### src/rtl/uart_pkg.sv
// Shared types and helpers for the parametrised UART FIFO loopback.
// Holds the RX/TX state encodings, the baud divider helper and the sync depth.
package uart_pkg;

    typedef enum logic [2:0] {
        RX_IDLE,
        RX_START,
        RX_DATA,
        RX_PARITY,
        RX_STOP,
        RX_BREAK
    } rx_state_e;

    typedef enum logic [2:0] {
        TX_IDLE,
        TX_START,
        TX_DATA,
        TX_PARITY,
        TX_STOP
    } tx_state_e;

    localparam int SYNC_STAGES = 2;

    function automatic int baud_div(input int clk_freq, input int baud);
        return clk_freq / baud;
    endfunction

endpackage

### src/rtl/uart_sync_fifo.sv
// Synchronous FIFO with registered occupancy count and full/empty flags.
// Ports: wr_en_i/wr_data_i push, rd_en_i pop, rd_data_o shows the head word,
// full_o/empty_o/count_o report occupancy. DEPTH must be a power of two.
module uart_sync_fifo #(
    parameter int WIDTH = 8,
    parameter int DEPTH = 16
) (
    input  logic                   clk,
    input  logic                   rst_n,
    input  logic                   wr_en_i,
    input  logic [WIDTH-1:0]       wr_data_i,
    input  logic                   rd_en_i,
    output logic [WIDTH-1:0]       rd_data_o,
    output logic                   full_o,
    output logic                   empty_o,
    output logic [$clog2(DEPTH):0] count_o
);

    localparam int AW = $clog2(DEPTH);
    localparam logic [AW:0] FULL_CNT = (AW+1)'(DEPTH);

    logic [WIDTH-1:0] mem_q [DEPTH];
    logic [AW-1:0]    wr_ptr_q;
    logic [AW-1:0]    rd_ptr_q;
    logic [AW:0]      count_q;
    logic [AW:0]      count_d;
    logic             do_wr;
    logic             do_rd;

    assign empty_o = (count_q == '0);
    assign full_o  = (count_q == FULL_CNT);
    assign do_rd   = rd_en_i & ~empty_o;
    // A write at full is accepted only when a read frees a slot the same cycle.
    assign do_wr   = wr_en_i & (~full_o | do_rd);

    always_comb begin
        count_d = count_q;
        unique case ({do_wr, do_rd})
            2'b10:   count_d = count_q + 1'b1;
            2'b01:   count_d = count_q - 1'b1;
            default: count_d = count_q;
        endcase
    end

    always_ff @(posedge clk or negedge rst_n) begin
        if (!rst_n) begin
            wr_ptr_q <= '0;
            rd_ptr_q <= '0;
            count_q  <= '0;
        end else begin
            if (do_wr) wr_ptr_q <= wr_ptr_q + 1'b1;
            if (do_rd) rd_ptr_q <= rd_ptr_q + 1'b1;
            count_q <= count_d;
        end
    end

    always_ff @(posedge clk) begin
        if (do_wr) mem_q[wr_ptr_q] <= wr_data_i;
    end

    assign rd_data_o = mem_q[rd_ptr_q];
    assign count_o   = count_q;

endmodule

### src/rtl/uart_fifo_loop_param.sv
// UART loopback: RX deserialiser -> sync FIFO -> TX serialiser, in order.
// Ports: rx/tx serial lines, tx_en gate, ovf_clr, fifo_count, overflow,
// frame_err, parity_err. Define UART_PARITY_EN to add a parity bit.
module uart_fifo_loop_param
    import uart_pkg::*;
#(
    parameter int CLK_FREQ   = 50_000_000,
    parameter int BAUD       = 9600,
    parameter int DATA_BITS  = 8,
    parameter int FIFO_DEPTH = 16,
    parameter int PARITY_ODD = 0
) (
    input  logic                        clk,
    input  logic                        rst_n,
    input  logic                        rx,
    input  logic                        tx_en,
    input  logic                        ovf_clr,
    output logic                        tx,
    output logic [$clog2(FIFO_DEPTH):0] fifo_count,
    output logic                        overflow,
    output logic                        frame_err,
    output logic                        parity_err
);

    localparam int BAUD_DIV = baud_div(CLK_FREQ, BAUD);
    localparam int CW       = $clog2(BAUD_DIV);
    localparam logic [CW-1:0] DIV_M1   = CW'(BAUD_DIV - 1);
    localparam logic [CW-1:0] DIV_HALF = CW'(BAUD_DIV / 2);
    localparam logic [3:0]    LAST_BIT = 4'(DATA_BITS - 1);
    localparam logic          ODD_BIT  = 1'(PARITY_ODD);

    logic [SYNC_STAGES-1:0] sync_q;
    logic                   rx_s;
    logic                   rx_prev_q;

    rx_state_e              rx_st_q;
    logic [CW-1:0]          rx_cnt_q;
    logic [3:0]             rx_bit_q;
    logic [DATA_BITS-1:0]   rx_data_q;
    logic                   push_q;
    logic                   frame_err_q;

    tx_state_e              tx_st_q;
    logic [CW-1:0]          tx_cnt_q;
    logic [3:0]             tx_bit_q;
    logic [DATA_BITS-1:0]   tx_sh_q;
    logic                   tx_q;
    logic                   tx_load;

    logic                   overflow_q;
    logic                   ovf_set;
    logic [DATA_BITS-1:0]   fifo_rd_data;
    logic                   fifo_full;
    logic                   fifo_empty;

`ifdef UART_PARITY_EN
    logic par_bad_q;
    logic parity_err_q;
    logic tx_par_q;
    assign parity_err = parity_err_q;
`else
    logic unused_odd;
    assign unused_odd = ODD_BIT;
    assign parity_err = 1'b0;
`endif

    always_ff @(posedge clk or negedge rst_n) begin
        if (!rst_n) sync_q <= '1;
        else        sync_q <= {sync_q[SYNC_STAGES-2:0], rx};
    end

    assign rx_s = sync_q[SYNC_STAGES-1];

    always_ff @(posedge clk or negedge rst_n) begin
        if (!rst_n) begin
            rx_st_q     <= RX_IDLE;
            rx_prev_q   <= 1'b1;
            rx_cnt_q    <= '0;
            rx_bit_q    <= '0;
            rx_data_q   <= '0;
            push_q      <= 1'b0;
            frame_err_q <= 1'b0;
`ifdef UART_PARITY_EN
            par_bad_q    <= 1'b0;
            parity_err_q <= 1'b0;
`endif
        end else begin
            rx_prev_q   <= rx_s;
            push_q      <= 1'b0;
            frame_err_q <= 1'b0;
`ifdef UART_PARITY_EN
            parity_err_q <= 1'b0;
`endif
            unique case (rx_st_q)
                RX_IDLE: begin
                    if (rx_prev_q && !rx_s) begin
                        rx_cnt_q <= DIV_HALF;
                        rx_st_q  <= RX_START;
                    end
                end
                RX_START: begin
                    if (rx_cnt_q == '0) begin
                        if (!rx_s) begin
                            rx_st_q  <= RX_DATA;
                            rx_cnt_q <= DIV_M1;
                            rx_bit_q <= '0;
`ifdef UART_PARITY_EN
                            par_bad_q <= 1'b0;
`endif
                        end else begin
                            rx_st_q <= RX_IDLE;
                        end
                    end else begin
                        rx_cnt_q <= rx_cnt_q - 1'b1;
                    end
                end
                RX_DATA: begin
                    if (rx_cnt_q == '0) begin
                        rx_data_q <= {rx_s, rx_data_q[DATA_BITS-1:1]};
                        rx_cnt_q  <= DIV_M1;
                        if (rx_bit_q == LAST_BIT) begin
`ifdef UART_PARITY_EN
                            rx_st_q <= RX_PARITY;
`else
                            rx_st_q <= RX_STOP;
`endif
                        end else begin
                            rx_bit_q <= rx_bit_q + 1'b1;
                        end
                    end else begin
                        rx_cnt_q <= rx_cnt_q - 1'b1;
                    end
                end
                RX_PARITY: begin
`ifdef UART_PARITY_EN
                    if (rx_cnt_q == '0) begin
                        par_bad_q <= (^rx_data_q) ^ rx_s ^ ODD_BIT;
                        rx_cnt_q  <= DIV_M1;
                        rx_st_q   <= RX_STOP;
                    end else begin
                        rx_cnt_q <= rx_cnt_q - 1'b1;
                    end
`else
                    rx_st_q <= RX_IDLE;
`endif
                end
                RX_STOP: begin
                    if (rx_cnt_q == '0) begin
                        frame_err_q <= ~rx_s;
`ifdef UART_PARITY_EN
                        parity_err_q <= par_bad_q;
                        push_q       <= rx_s & ~par_bad_q;
`else
                        push_q       <= rx_s;
`endif
                        // A low stop bit may be a break; wait for idle line.
                        rx_st_q <= rx_s ? RX_IDLE : RX_BREAK;
                    end else begin
                        rx_cnt_q <= rx_cnt_q - 1'b1;
                    end
                end
                RX_BREAK: begin
                    if (rx_s) rx_st_q <= RX_IDLE;
                end
                default: rx_st_q <= RX_IDLE;
            endcase
        end
    end

    // The end of a stop bit doubles as an idle slot so bursts run gap-free.
    assign tx_load = tx_en & ~fifo_empty &
                     ((tx_st_q == TX_IDLE) |
                      ((tx_st_q == TX_STOP) & (tx_cnt_q == '0)));

    assign ovf_set = push_q & fifo_full & ~tx_load;

    uart_sync_fifo #(
        .WIDTH (DATA_BITS),
        .DEPTH (FIFO_DEPTH)
    ) u_fifo (
        .clk       (clk),
        .rst_n     (rst_n),
        .wr_en_i   (push_q),
        .wr_data_i (rx_data_q),
        .rd_en_i   (tx_load),
        .rd_data_o (fifo_rd_data),
        .full_o    (fifo_full),
        .empty_o   (fifo_empty),
        .count_o   (fifo_count)
    );

    always_ff @(posedge clk or negedge rst_n) begin
        if (!rst_n)       overflow_q <= 1'b0;
        else if (ovf_set) overflow_q <= 1'b1;
        else if (ovf_clr) overflow_q <= 1'b0;
    end

    always_ff @(posedge clk or negedge rst_n) begin
        if (!rst_n) begin
            tx_st_q  <= TX_IDLE;
            tx_cnt_q <= '0;
            tx_bit_q <= '0;
            tx_sh_q  <= '0;
            tx_q     <= 1'b1;
`ifdef UART_PARITY_EN
            tx_par_q <= 1'b0;
`endif
        end else begin
            if (tx_load) begin
                tx_sh_q  <= fifo_rd_data;
                tx_q     <= 1'b0;
                tx_cnt_q <= DIV_M1;
                tx_st_q  <= TX_START;
`ifdef UART_PARITY_EN
                tx_par_q <= (^fifo_rd_data) ^ ODD_BIT;
`endif
            end else begin
                unique case (tx_st_q)
                    TX_IDLE: tx_q <= 1'b1;
                    TX_START: begin
                        if (tx_cnt_q == '0) begin
                            tx_q     <= tx_sh_q[0];
                            tx_sh_q  <= tx_sh_q >> 1;
                            tx_cnt_q <= DIV_M1;
                            tx_bit_q <= '0;
                            tx_st_q  <= TX_DATA;
                        end else begin
                            tx_cnt_q <= tx_cnt_q - 1'b1;
                        end
                    end
                    TX_DATA: begin
                        if (tx_cnt_q == '0) begin
                            tx_cnt_q <= DIV_M1;
                            if (tx_bit_q == LAST_BIT) begin
`ifdef UART_PARITY_EN
                                tx_q    <= tx_par_q;
                                tx_st_q <= TX_PARITY;
`else
                                tx_q    <= 1'b1;
                                tx_st_q <= TX_STOP;
`endif
                            end else begin
                                tx_q     <= tx_sh_q[0];
                                tx_sh_q  <= tx_sh_q >> 1;
                                tx_bit_q <= tx_bit_q + 1'b1;
                            end
                        end else begin
                            tx_cnt_q <= tx_cnt_q - 1'b1;
                        end
                    end
                    TX_PARITY: begin
                        if (tx_cnt_q == '0) begin
                            tx_q     <= 1'b1;
                            tx_cnt_q <= DIV_M1;
                            tx_st_q  <= TX_STOP;
                        end else begin
                            tx_cnt_q <= tx_cnt_q - 1'b1;
                        end
                    end
                    TX_STOP: begin
                        if (tx_cnt_q == '0) tx_st_q  <= TX_IDLE;
                        else                tx_cnt_q <= tx_cnt_q - 1'b1;
                    end
                    default: tx_st_q <= TX_IDLE;
                endcase
            end
        end
    end

    assign tx        = tx_q;
    assign overflow  = overflow_q;
    assign frame_err = frame_err_q;

endmodule

### config.mk
export PLATFORM = ihp-sg13g2
export DESIGN_NAME = uart_fifo_loop_param
export DESIGN_NICKNAME = d
export VERILOG_FILES = /design/src/rtl/uart_pkg.sv /design/src/rtl/uart_sync_fifo.sv /design/src/rtl/uart_fifo_loop_param.sv
export SDC_FILE = /design/constraint.sdc
export NUM_CORES = 1
export LEC_CHECK = 0
export ABC_AREA = 1
export BUFFER_PORTS_ARGS = -buffer_cell sg13g2_buf_4
export CORE_AREA = 20 20 283 181
export CTS_BUF_LIST = sg13g2_buf_16
export DETAILED_ROUTE_END_ITERATION = 10
export DIE_AREA = 0 0 303 201
export PLACE_DENSITY = 0.68
export SYNTH_ARGS = -nofsm -noshare
export SYNTH_HDL_FRONTEND = slang
export SYNTH_HIERARCHICAL = 1
export SYNTH_SLANG_ARGS = --single-unit
export TNS_END_PERCENT = 5
### constraint.sdc
create_clock -name clk -period 2.6 [get_ports clk]
set_input_delay 0.39 -clock clk [delete_from_list [all_inputs] [get_ports clk]]
set_output_delay 0.39 -clock clk [all_outputs]
set_load 0.01 [all_outputs]
== Word-level counts from Yosys, hierarchy flattened ==
Memories as Yosys holds them, arrays and structs flattened.
Index checks and enable logic that the tools add are counted.
Word-level totals
  flip-flop bits (word level): 76
  bits in writable memories: 128
  input port bits: 5
  output and inout port bits: 9
  logic and storage cells: 153
  memories: 1
Memory list
  u_fifo.mem_q: words 16, bits a word 8, rd ports 1, clocked after memory_dff 0, write ports 1, RTL line uart_sync_fifo.sv:22  | logic [WIDTH-1:0] mem_q [DEPTH];
Cells by class
  add/subtract/negate cells: 8
  eq/ne operators: 34
  multiplexer cells: 55
  bitwise operators: 13
  reduce and logical (&&, ||, !) cells: 25
Operators with widths (number)
  2-to-1 mux 13 bit: 8
  case mux 13 bit (4 select lines): 1
  2-to-1 mux 3 bit: 13
  2-to-1 mux 8 bit: 4
  case mux 3 bit (5 select lines): 2
  2-to-1 mux 4 bit: 7
  logical NOT 13 bit: 2
  inequality test 2 bit, second input constant: 13
  case mux 13 bit (2 select lines): 1
  subtractor 13 x 1 -> 13 bit, second input constant: 2
  inequality test 3 bit, second input constant: 7
  adder 4 x 1 -> 4 bit, second input constant: 4
  case mux 4 bit (2 select lines): 2
  case mux 8 bit (2 select lines): 1
  2-to-1 mux 1 bit: 13
  AND reduction 4 bit: 3
  AND reduction 6 bit: 2
  case mux 5 bit (2 select lines): 1
  AND reduction 5 bit: 2
  == test 3 x 2 -> 1 bit, second input constant: 3
  == test 3 bit, second input constant: 3
  == test 4 x 3 -> 1 bit, second input constant: 2
  nonzero test 2 bit: 4
  AND 1 bit: 7
  20 further kinds: 28

== Logic depth before layout (Yosys ltp) ==
Gate-level depths: netlist (run 1).
  depth in word-level cells: 9
  gate-level depth with buffers: 22
  mapped depth without buffers: 21

== Cells and area by module ==
Netlist (run 1), hierarchy kept.
Modules (own cells, without submodules)
  uart_sync_fifo: instances 1, cells each 738, area an instance 12490.0 um^2, sequential area each 6907.4 um^2
  uart_fifo_loop_param: instances 1, cells each 401, area an instance 5940.2 um^2, sequential area each 3086.3 um^2

== Least setup slack after synthesis (run 1) ==
OpenSTA, ideal clock, no wires.
  path kind: register -> register
  from: reg tx_cnt_q[1]
  to: mem u_fifo.mem_q[10][0]
  setup time: 0.128 ns
  arrival time: 2.016 ns
  data required time: 2.472 ns
  slack: 0.456 ns
  cell stages (with the launch flop): 20
  buffers on the path: 3
  clock period less this slack: 2.144 ns
  cells stage by stage: dfrbpq_1 -> nor2_2 -> nand3_1 -> nor3_2 -> nand2_1 -> nor2_2 -> nand2_1 -> nor2_2 -> nand2_1 -> nand2_1 -> nand2_2 -> inv_4 -> buf_8 -> nand2b_2 -> nand2_2 -> buf_8 -> nor3_2 -> nand2_2 -> buf_8 -> o21ai_1
Between the ends
  cells in the longest elaborated chain, start to end: 9
RTL lines
  start: declaration: RTL line uart_fifo_loop_param.sv:44  | logic [CW-1:0] tx_cnt_q;
  start signal: assignment: RTL line uart_fifo_loop_param.sv:228  | tx_cnt_q <= tx_cnt_q - 1'b1;
  start signal: assignment: RTL line uart_fifo_loop_param.sv:248  | tx_cnt_q <= tx_cnt_q - 1'b1;
  start signal: assignment: RTL line uart_fifo_loop_param.sv:257  | tx_cnt_q <= tx_cnt_q - 1'b1;
  logical NOT 13 bit: RTL line uart_fifo_loop_param.sv:173  | ((tx_st_q == TX_STOP) & (tx_cnt_q == '0)));
  AND 1 bit: RTL line uart_fifo_loop_param.sv:173
  bitwise OR 1 bit: RTL line uart_fifo_loop_param.sv:172  | ((tx_st_q == TX_IDLE) |
  AND 1 bit: RTL line uart_fifo_loop_param.sv:171  | assign tx_load = tx_en & ~fifo_empty &
  named net tx_load: RTL line uart_fifo_loop_param.sv:48  | logic tx_load;
  AND 1 bit: RTL line uart_sync_fifo.sv:32  | assign do_rd = rd_en_i & ~empty_o;
  bitwise OR 1 bit: RTL line uart_sync_fifo.sv:34  | assign do_wr = wr_en_i & (~full_o | do_rd);
  AND 1 bit: RTL line uart_sync_fifo.sv:34
  2-to-1 mux 1 bit: RTL line uart_sync_fifo.sv:58  | if (do_wr) mem_q[wr_ptr_q] <= wr_data_i;
  2-to-1 mux 1 bit (implied by the code): RTL line uart_sync_fifo.sv:58
  end: declaration: RTL line uart_sync_fifo.sv:22
The timed path passes the listed nets, and every way through them passes these cells.

== Worst setup path in the final report (run 1) ==
  from: reg tx_cnt_q[1]
  to: mem u_fifo.mem_q[6][3]
Between the ends
  cells in the longest elaborated chain, start to end: 9
RTL lines (RTL line)
  logical NOT 13 bit: uart_fifo_loop_param.sv:173
  AND 1 bit: uart_fifo_loop_param.sv:173
  bitwise OR 1 bit: uart_fifo_loop_param.sv:172
  AND 1 bit: uart_fifo_loop_param.sv:171
  AND 1 bit: uart_sync_fifo.sv:32
  bitwise OR 1 bit: uart_sync_fifo.sv:34
  AND 1 bit: uart_sync_fifo.sv:34
  2-to-1 mux 1 bit: uart_sync_fifo.sv:58
  2-to-1 mux 1 bit (implied by the code): uart_sync_fifo.sv:58
No other way between the ends.

==> run summary, run 1 <==
Run status: finished clean
DPL Wire Length: 24800 um
P_int: 7340 uW
Via count of the first global-routing pass: 8280
Count of pins on the block boundary: 14
Switching share of power: 26.4%
Number of max-fanout violations in the final report: 0
Die Outline Area: 60900 um2
Clock skew after layout: 13.5 ps
CP Max Fanout: 8
Global-route wire length before repair: 51600 um
Library cell used as clock root buffer: buf_16
Slowest cell on crit path: nand3_1
Minimum setup slack among reg-to-reg paths: 190 ps
Synthesized-area fraction occupied by and/or/nand/nor cells: 23.5%
Total cell area at the placement stage: 19500 um2
Total iterations of the first detailed-routing run: 4
Startpoint of the worst register-to-register path: tx_cnt_q[1]
Num CTS Buffers: 31
Switching power of the nets: 2630 uW
Total DRC errors in the routed layout: 0
Count of non-filler cells in the finished layout: 1370
Number of cell instances on the worst register-to-register path: 18
Number of max-capacitance violations reported: 0
Setup TNS: 0 ps
Diode count: 0
Post-detailed-routing wire length: 33200 um
Path type of the worst min-delay path: register to register
Number of hold-repair buffers added at the cts stage: 0
DRT antenna net count: 0
Setup crit end kind: register
CTS Sinks: 204
IO buf count: 12
Unrepaired setup endpoints after global routing: no
Clock Latency Late Sink: 250 ps
Transition at the pin with the smallest max-transition slack: 463 ps
Multiplexer share of the synthesized area: 1.18%
Beginning of the critical path: tx_cnt_q[1]
Deepest level of the CTS H-tree: 2
Fin. Hold Viols: 0
Worst vdd ir: 12200 uV
Initial Util: 45.3%
DRC violation total after the first TritonRoute iteration: 261
Die width: 303 um
Routed len/inst: 24.2 um
Maximum clock insertion buffer count: 3
Count of cell instances traversed by the critical path: 18
Non-Filler Cell Area, Final: 21200 um2
Share of cells above drive strength 1: 9.93%
Minimum period implied by the final worst setup slack: 2410 ps
Most prevalent standard cell on the critical path: nand2_2
Relative contribution of the clock network to total power: 28.0%
Count of fill cells added during filler insertion: 2270
Number of well taps: 0
Worst slew slack as a fraction of its limit: 81.5%
Sequential fraction of the synthesis area: 54.2%
Post-layout total power: 9970 uW
Worst-path cell chain: nor2_2 > nand3_1 > nor3_2 > nand2_2 > nor2_2 > nand2_2 > nor2_2 > nand2_1 > nand2_1 > nand2_2 > inv_4 > nand2b_2 > nand2_2 > nor3_2 > buf_1 > nand2_2 > buf_2 > o21ai_1
Std-Cell Rows: 41
Number of warnings printed during yosys synthesis: 4
Final setup vio count: 0
Number of pins with negative max-slew slack in the final report: 0
Critical path startpoint category: register
Leakage Power: 1.34 uW
Cells after Synth: 1139
Area overhead of the layout relative to synthesis: 14.8%
Clock tree from TritonCTS: built
Category of the most critical setup path: register to register
Std-Cell Core Area: 40700 um2
Max stage delay on crit path: 210 ps
Period utilization: 92.6%
Routability cong.: 0.459
Number of vias after detailed routing: 7820
Antenna violations before repair: 0
Areal power density over the cells: 472 nW/um2
Clock slew seen by the registers of the worst setup and hold paths: 20 ps
Xor/xnor cell area share of the yosys netlist: 1.58%
Via density per instance: 5.71
Fmax: 415 MHz
Count of distinct cell types in the synthesized netlist: 33
Remaining global-route overflow: 0
Die span in y: 201 um
Average footprint of a synthesized cell: 16.2 um2
Worst setup endpoint: u_fifo/mem_q[6][3]
Tot GR Track Use: 7.08%
Mapped cell area: 18400 um2
Largest delay contributor family on the critical path: simple AND/OR/NAND/NOR gates
Maximum number of pins on one net before global-route repair: 9
Number of nets in the finished design: 1374
Largest family of logic cells by synthesized area: simple AND/OR/NAND/NOR gates
Critical path buffer and inverter count: 3
Arrival @ worst endpoint: 2520 ps
Flip-flop and latch count after synthesis: 204
Most used DFF post-synth: dfrbpq_1
Total placed cells including tap cells: 1323
Sequential power share: 49.3%
Endpoint of the worst-slack reg-to-reg timing path: u_fifo/mem_q[6][3]
Compound-cell area share of the yosys netlist: 12.8%
Required time at the endpoint of the critical path: 2710 ps
Combinational fraction of design power: 22.7%
-- cell type report --
class / instances / area [um2] / area share [%]
repair buffers: 123 / 1020 / 4.80
flip-flops and latches: 204 / 9990 / 47.3
tie cells: 129 / 936 / 4.43
clock inverters: 1 / 10.9 / 0.0515
clock buffers: 33 / 1500 / 7.08
multi-input cells: 791 / 7200 / 34.1
inverters: 89 / 494 / 2.33
-- worst register-to-register path, delay by kind of cell (launching register included) --
family / cells / stage delay (ps)
buffers and inverters: 3 / 340
AOI/OAI and AO/OA: 1 / 110
DFF: 1 / 200
and+or+nand+nor: 14 / 1630
-- Yosys cell counts (7+ instances only) --
cell type / instances / area, um2
a21oi_1: 47 / 426
a221oi_1: 14 / 203
a22oi_1: 13 / 141
buf_1: 24 / 174
buf_2: 8 / 72.6
buf_8: 20 / 472
dfrbpq_1: 204 / 9990
inv_1: 86 / 468
mux2_1: 12 / 218
nand2_1: 229 / 1660
nand2_2: 55 / 599
nand2b_1: 57 / 517
nand3_1: 70 / 635
nor2_1: 49 / 356
nor2_2: 11 / 120
nor2b_1: 18 / 163
nor3_1: 8 / 72.6
nor3_2: 7 / 114
o21ai_1: 170 / 1540
xnor2_1: 18 / 261
-- layout by cell type (no fill, tap or decap), types with 8 or more instances in the layout --
master,count
nand2_1,227
dfrbpq_1,204
o21ai_1,170
tiehi,128
buf_1,102
inv_1,86
nand3_1,70
nand2_2,57
nand2b_1,57
nor2_1,49
a21oi_1,47
buf_16,33
nor2b_1,18
xnor2_1,18
a221oi_1,14
a22oi_1,13
buf_4,13
mux2_1,12
nor2_2,11
nor3_1,8
-- what timing repair did --
item                       in CTS  in global routing
setup buffers                   0                 13
resized for setup               0                  4
setup endpoints to repair       0                 99
-- worst min-delay path by stage --
stage               cells past startpoint        end       from  slack [ps]
floorplan                               0  sync_q[1]  sync_q[0]         180
global placement                        0  sync_q[1]  sync_q[0]         180
detailed placement                      0  sync_q[1]  sync_q[0]         190
CTS                                     0  sync_q[1]  sync_q[0]         200
global route                            0  sync_q[1]  sync_q[0]         200
finish                                  0  sync_q[1]  sync_q[0]         190
-- cells by family after synthesis --
logic type,after synthesis
flip-flops,204
buffers and inverters,142
other,2
multiplexers,12
AND/OR/NAND/NOR,511
AO/OA/AOI/OAI,248
XOR/XNOR,20
-- sequential cells by signal, indices dropped and copies added, names as in the netlist, 2 cells and up --
name,count
rx_bit_q,4
rx_cnt_q,13
rx_data_q,8
rx_st_q,3
sync_q,2
tx_bit_q,4
tx_cnt_q,13
tx_sh_q,8
tx_st_q,3
u_fifo/count_o,5
u_fifo/mem_q,128
u_fifo/rd_ptr_q,4
u_fifo/wr_ptr_q,4
-- per-layer routing --
layer	wire length [um]	part of all wire, %	vias to the layer above	track usage, %
Metal1	-	-	4237	-
Metal2	14600	44	3532	13.6
Metal3	18400	55	51	14.5
Metal4	221	0.67	0	0
Metal5	0	0	-	0
-- metrics by stage --
stage / util, % / hold slack, ps / worst slack [ps]
5_1_grt: 52.0 / 205 / 2.76
4_1_cts: 51.7 / 197 / 118
3_3_place_gp: 48.0 / 184 / 242
6_report: 52.0 / 194 / 191
2_1_floorplan: - / 184 / 456
3_5_place_dp: 48.0 / 190 / 153
-- power by group through the flow --
stage / Sequential (uW) / Clock (uW) / Combinational, uW
finish: 4920 / 2790 / 2260
global route: 4950 / 2920 / 2530
CTS: 4920 / 2810 / 2250
detailed placement: 4950 / 0 / 2230
global placement: 4940 / 0 / 2200
floorplan: 4890 / 0 / 1610
Note: power is estimated with default switching activity, not from simulation.
==> inputs of run 2 (changes only) <==
--- a/config.mk
+++ b/config.mk
@@ -11,7 +11,7 @@
 export CTS_BUF_LIST = sg13g2_buf_16
 export DETAILED_ROUTE_END_ITERATION = 10
 export DIE_AREA = 0 0 303 201
-export PLACE_DENSITY = 0.68
+export PLACE_DENSITY = 0.7
 export SYNTH_ARGS = -nofsm -noshare
 export SYNTH_HDL_FRONTEND = slang
 export SYNTH_HIERARCHICAL = 1
==> constraint.sdc (replaced) <==
create_clock -name clk -period 1.97 [get_ports clk]
set_input_delay 0.2955 -clock clk [delete_from_list [all_inputs] [get_ports clk]]
set_output_delay 0.2955 -clock clk [all_outputs]
set_load 0.01 [all_outputs]
==> run 2 against run 1 <==
Register-to-register slack got worse by 130 ps. Non-clock buffer count grew 18. Flip-flop and latch count did not move. Critical path depth unchanged. Critical path type unchanged. Critical endpoint is now u_fifo/mem_q[0][4].
==> run summary, run 2 (same netlist as run 1, synthesis figures left out) <==
Die Outline Area: 60900 um2 (unchanged)
Max stage delay on crit path: 230 ps (+20 ps)
Worst-path cell chain: nor2_2 > nand3_1 > nor3_2 > nand2_2 > nor2_2 > nand2_2 > nor2_2 > nand2_2 > nand2_2 > nand2_2 > inv_4 > nand2b_2 > nand2_2 > nor3_2 > nand2_2 > buf_8 > buf_1 > o21ai_1
Number of pins with negative max-slew slack in the final report: 0 (unchanged)
Number of well taps: 0 (unchanged)
IO buf count: 12 (unchanged)
Area overhead of the layout relative to synthesis: 17.3%
Clock Latency Late Sink: 250 ps (about the same)
Required time at the endpoint of the critical path: 2080 ps (-630 ps)
Global-route wire length before repair: 52700 um (+2.2%)
Fmax: 524 MHz (+26%)
Number of nets in the finished design: 1392 (+1.3%)
Largest delay contributor family on the critical path: simple AND/OR/NAND/NOR gates
Maximum clock insertion buffer count: 3 (unchanged)
Number of max-fanout violations in the final report: 0 (unchanged)
Transition at the pin with the smallest max-transition slack: 470 ps (+7.41 ps)
Std-Cell Core Area: 40700 um2 (unchanged)
Clock slew seen by the registers of the worst setup and hold paths: 20 ps (about the same)
Worst slew slack as a fraction of its limit: 81.2% (-0.30 points)
Largest regs: u_fifo/mem_q (128), rx_cnt_q (13), tx_cnt_q (13)
Deepest level of the CTS H-tree: 2 (unchanged)
Register bank with the most flops: u_fifo/mem_q
Post-layout total power: 13300 uW (+33%)
DRT antenna net count: 0 (unchanged)
Share of cells above drive strength 1: 13.0% (+3.1 points)
Via density per instance: 5.76 (+0.87%)
Critical path startpoint category: register
Run status: finished clean
Most prevalent standard cell on the critical path: nand2_2
Critical path buffer and inverter count: 3 (unchanged)
Most common library cell in the layout ignoring fill and taps: nand2_1
Arrival @ worst endpoint: 2020 ps (-500 ps)
Areal power density over the cells: 613 nW/um2 (+30%)
Count of pins on the block boundary: 14 (unchanged)
Slowest cell on crit path: nor3_2
Remaining global-route overflow: 0 (unchanged)
Die width: 303 um (unchanged)
Period utilization: 96.9% (+4.3 points)
Via count of the first global-routing pass: 8447 (+2.0%)
Minimum period implied by the final worst setup slack: 1910 ps (-500 ps)
DPL Wire Length: 25400 um (+2.8%)
Fin. Hold Viols: 0 (unchanged)
Path type of the worst min-delay path: primary input to register
Number of max-capacitance violations reported: 0 (unchanged)
Library cell used as clock root buffer: buf_16
Number of vias after detailed routing: 7992 (+2.2%)
Commonest non-fill, non-tap cells in the layout: nand2_1 (221), dfrbpq_1 (201), o21ai_1 (170)
Max FFs per register: 128 (unchanged)
Post-detailed-routing wire length: 34000 um (+2.4%)
Num CTS Buffers: 31 (unchanged)
Total DRC errors in the routed layout: 0 (unchanged)
Final setup vio count: 0 (unchanged)
Die span in y: 201 um (unchanged)
Routability cong.: 0.455 (-0.91%)
Worst vdd ir: 23000 uV (+89%)
Clock tree from TritonCTS: built
Category of the most critical setup path: register to register
Tot GR Track Use: 7.21% (+0.13 points)
DRC violation total after the first TritonRoute iteration: 280 (+7.3%)
Non-Filler Cell Area, Final: 21600 um2 (+2.2%)
CTS Sinks: 204 (unchanged)
CP Max Fanout: 6 (-2)
Std-Cell Rows: 41 (unchanged)
Unrepaired setup endpoints after global routing: yes
Total cell area at the placement stage: 19700 um2 (+0.98%)
Clock skew after layout: 7.50 ps (-6.04 ps)
Initial Util: 45.3% (unchanged)
Routed len/inst: 24.5 um (+1.0%)
Antenna violations before repair: 0 (unchanged)
Setup crit end kind: register
Leakage Power: 1.32 uW (-0.94%)
Total iterations of the first detailed-routing run: 4 (unchanged)
Maximum number of pins on one net before global-route repair: 9 (unchanged)
Diode count: 0 (unchanged)
run 2: cell count changes in the layout (fill, tap and decap cells not counted), moves of 2 or more:
cell      delta
dfrbpq_2     +3
buf_2        +6
buf_4       +18
inv_1        -2
nand2_1      -6
buf_1       -15
buf_8        +8
dfrbpq_1     -3
nand2_2      +6
inv_2        +2
run 2: report_power, final:
| group | internal, uW | switching, uW | total (uW) |
|---|---|---|---|
| logic | 1060 | 2010 | 3070 |
| clock network | 2440 | 1250 | 3690 |
| registers | 6260 | 234 | 6490 |
run 2: area by class of cell:
type	instances	area (um2)
multi-input combinational	791	7230
tie	129	936
clock buffer	33	1500
sequential	204	10000
inverter	89	497
timing repair buffer	141	1460
clock inverter	1	10.9
fill	2206	19100
run 2: layer usage:
metal   GRT usage, %  part of all wire [%]  up-vias  routed length (um)
Metal1             -                     -     4276                   -
Metal2          14.2                    44     3617               14900
Metal3          14.5                    55       97               18500
Metal4        0.0435                   1.4        2                 490
Metal5             0                 0.024        -                   8
run 2: path summary, 6_finish.rpt:
kind,from,to,slack [ps],cells past startpoint
max in group asynchronous,rst_n,rx_data_q[0],1170,3
min reg2reg,sync_q[0],sync_q[1],200,0
max,tx_cnt_q[1],u_fifo/mem_q[0][4],60,18
min,rx,sync_q[0],170,2
max reg2reg,tx_cnt_q[1],u_fifo/mem_q[0][4],60,18
min in group asynchronous,rst_n,tx_cnt_q[8],260,1
run 2: metrics by stage:
| step | std cells | TNS (ps) | setup WS (ps) | hold slack [ps] | util, % |
|---|---|---|---|---|---|
| final | 1388 | 0 | 60.9 | 166 | 53.1 |
| after floorplan | 1266 | -17210 | -154 | 184 | - |
| after detailed placement | 1339 | 0 | 13.9 | 194 | 48.4 |
| after CTS | 1373 | 0 | 1.97 | 129 | 52.2 |
| after global routing | 1388 | -1480 | -75.5 | 131 | 53.1 |
| after global placement | 1339 | 0 | 66.8 | 192 | 48.4 |
run 2: repair_timing:
action,in CTS,in global routing
resized for setup,3,52
endpoints found under the setup margin,5,129
pin swaps,0,9
hold buffers,0,0
setup buffers,0,15
==> inputs of run 3 (changes only) <==
--- a/config.mk
+++ b/config.mk
@@ -9,11 +9,13 @@
 export BUFFER_PORTS_ARGS = -buffer_cell sg13g2_buf_4
 export CORE_AREA = 20 20 283 181
 export CTS_BUF_LIST = sg13g2_buf_16
+export CTS_CLUSTER_DIAMETER = 40
 export DETAILED_ROUTE_END_ITERATION = 10
 export DIE_AREA = 0 0 303 201
 export PLACE_DENSITY = 0.7
+export RECOVER_POWER = 100
 export SYNTH_ARGS = -nofsm -noshare
 export SYNTH_HDL_FRONTEND = slang
 export SYNTH_HIERARCHICAL = 1
 export SYNTH_SLANG_ARGS = --single-unit
-export TNS_END_PERCENT = 5
+export TNS_END_PERCENT = 100
==> run 3 against run 2 <==
Sequential power is essentially flat. Register-to-register slack is essentially flat. Largest power group unchanged. Total power grew 6.4%. Clock-buffer cell count grew 8. Flip-flop and latch count is the same.
==> run summary, run 3 (same netlist as run 1, synthesis figures left out) <==
Deepest level of the CTS H-tree: 3 (+1)
Number of hold-repair buffers added at the cts stage: 0 (unchanged)
Share of cells above drive strength 1: 14.2% (+1.2 points)
Category of the most critical setup path: register to register
Clock skew after layout: 7.88 ps (+0.384 ps)
Path type of the worst min-delay path: register to register
Arrival @ worst endpoint: 2030 ps (about the same)
Maximum number of pins on one net before global-route repair: 9 (unchanged)
Setup crit end kind: register
Routability cong.: 0.463 (+1.7%)
Via density per instance: 5.74 (-0.39%)
Global-route wire length before repair: 52800 um (+0.18%)
Std-Cell Rows: 41 (unchanged)
Beginning of the critical path: tx_cnt_q[2]
Minimum period implied by the final worst setup slack: 1910 ps (+2.91 ps)
CTS Sinks: 204 (unchanged)
Commonest non-fill, non-tap cells in the layout: nand2_1 (217), dfrbpq_1 (202), o21ai_1 (170)
Most common library cell in the layout ignoring fill and taps: nand2_1
Number of cell instances on the worst register-to-register path: 18 (unchanged)
Total placed cells including tap cells: 1343 (+0.30%)
Die span in y: 201 um (unchanged)
Required time at the endpoint of the critical path: 2090 ps (about the same)
Critical path buffer and inverter count: 4 (+1)
Setup TNS: 0 ps (unchanged)
Tot GR Track Use: 7.29% (+0.080 points)
Period utilization: 97.1% (+0.15 points)
Unrepaired setup endpoints after global routing: yes
Fmax: 523 MHz (-0.15%)
Areal power density over the cells: 634 nW/um2 (+3.4%)
Endpoint of the worst-slack reg-to-reg timing path: u_fifo/mem_q[1][2]
Std-Cell Core Area: 40700 um2 (unchanged)
Diode count: 0 (unchanged)
Total iterations of the first detailed-routing run: 4 (unchanged)
CP Max Fanout: 7 (+1)
Leakage Power: 1.29 uW (-2.5%)
Worst-path cell chain: inv_2 > nand3_1 > nor3_2 > nand2_2 > nor2_2 > nand2_2 > nor2_2 > nand2_2 > nand2_2 > nand2_2 > inv_4 > nand2b_2 > nand2_2 > nor3_2 > buf_2 > nand2_2 > buf_4 > o21ai_1
Number of pins with negative max-slew slack in the final report: 0 (unchanged)
Number of nets in the finished design: 1412 (+1.4%)
Max FFs per register: 128 (unchanged)
Clock Latency Late Sink: 250 ps (about the same)
Die Outline Area: 60900 um2 (unchanged)
Worst setup endpoint: u_fifo/mem_q[1][2]
IO buf count: 12 (unchanged)
DPL Wire Length: 25700 um (+1.2%)
Hold wc startpoint: sync_q[0]
Antenna violations before repair: 0 (unchanged)
Final setup vio count: 0 (unchanged)
Clock tree from TritonCTS: built
Count of pins on the block boundary: 14 (unchanged)
Minimum setup slack among reg-to-reg paths: 60 ps (about the same)
Transition at the pin with the smallest max-transition slack: 456 ps (-14.3 ps)
Post-detailed-routing wire length: 34700 um (+2.1%)
Initial Util: 45.3% (unchanged)
Count of cell instances traversed by the critical path: 18 (unchanged)
Number of vias after detailed routing: 8156 (+2.1%)
Startpoint of the worst register-to-register path: tx_cnt_q[2]
Area overhead of the layout relative to synthesis: 20.8%
Clock slew seen by the registers of the worst setup and hold paths: 20 ps (about the same)
Register bank with the most flops: u_fifo/mem_q
Number of well taps: 0 (unchanged)
Library cell used as clock root buffer: buf_16
Worst vdd ir: 9170 uV (-60%)
Via count of the first global-routing pass: 8467 (+0.24%)
Number of max-capacitance violations reported: 0 (unchanged)
Largest delay contributor family on the critical path: simple AND/OR/NAND/NOR gates
Largest regs: u_fifo/mem_q (128), rx_cnt_q (13), tx_cnt_q (13)
DP Worst Slack: 1.91 ps (-12.0 ps)
DRC violation total after the first TritonRoute iteration: 363 (+30%)
Max stage delay on crit path: 190 ps (-40 ps)
Count of non-filler cells in the finished layout: 1422 (+2.4%)
Final Hold Slack: 189 ps (+23.5 ps)
Run status: finished clean
Total DRC errors in the routed layout: 0 (unchanged)
Num CTS Buffers: 40 (+29%)
Fin. Hold Viols: 0 (unchanged)
DRT antenna net count: 0 (unchanged)
Remaining global-route overflow: 0 (unchanged)
Worst slew slack as a fraction of its limit: 81.8% (+0.57 points)
Maximum clock insertion buffer count: 3 (unchanged)
Most prevalent standard cell on the critical path: nand2_2
Number of max-fanout violations in the final report: 0 (unchanged)
Final Core Density: 54.7% (+1.6 points)
Die width: 303 um (unchanged)
Slowest cell on crit path: dfrbpq_1
Critical path startpoint category: register
Routed len/inst: 24.4 um (-0.30%)
Final setup slack of the worst path: 58.0 ps (-2.91 ps)
Count of fill cells added during filler insertion: 2207 (+0.045%)
## run 3: cell types whose count changed in the layout (fill, tap and decap cells not counted), sizes merged
| cell | delta |
|---|---|
| inv | +15 |
| buf | +12 |
| dlygate4sd2 | +7 |
## run 3: metrics by stage
stage	power, uW	area [um2]
CTS	14100	21800
global placement	9520	19700
global route	14700	22300
finish	14100	22300
detailed placement	9550	19700
floorplan	8590	19400
## run 3: worst min path at each step
stage | to | slack [ps] | cells after the start
2_1_floorplan | sync_q[1] | 180 | 0
3_3_place_gp | sync_q[1] | 190 | 0
3_5_place_dp | sync_q[1] | 190 | 0
4_1_cts | overflow | 160 | 2
5_1_grt | overflow | 160 | 2
6_report | sync_q[1] | 190 | 0
## run 3: report_power, final
part / internal [uW] / switching (uW)
Sequential: 6260 / 235
Combinational: 1040 / 2050
Clock: 3080 / 1450
Total: 10400 / 3730
## run 3: layer usage
| metal | global-route usage [%] | vias to the layer above | wire [um] |
|---|---|---|---|
| Metal1 | - | 4339 | - |
| Metal2 | 14.2 | 3678 | 15300 |
| Metal3 | 14.7 | 135 | 18600 |
| Metal4 | 0.0507 | 4 | 801 |
| Metal5 | 0 | - | 42 |
## run 3: worst register-to-register path, delay by kind of cell (launching register included)
family          cells  stage delay [ps]
flops               1              190
simple gates       13             1150
buf+inv             4              370
compound gates      1               90
## run 3: cell type report
| cell class | count | area, um2 | area share [%] |
|---|---|---|---|
| clock buffers | 41 | 1860 | 8.35 |
| multi-input cells | 791 | 7240 | 32.5 |
| repair buffers | 152 | 1600 | 7.18 |
| inverters | 89 | 497 | 2.23 |
| clock inverters | 16 | 138 | 0.619 |
| tie cells | 129 | 936 | 4.20 |
| flip-flops and latches | 204 | 10000 | 44.9 |
## run 3: repair_timing
item                                    in CTS  in global routing
setup buffers                                2                 21
endpoints found under the setup margin       7                132
pin swaps                                    2                 11
resized for setup                            1                 66
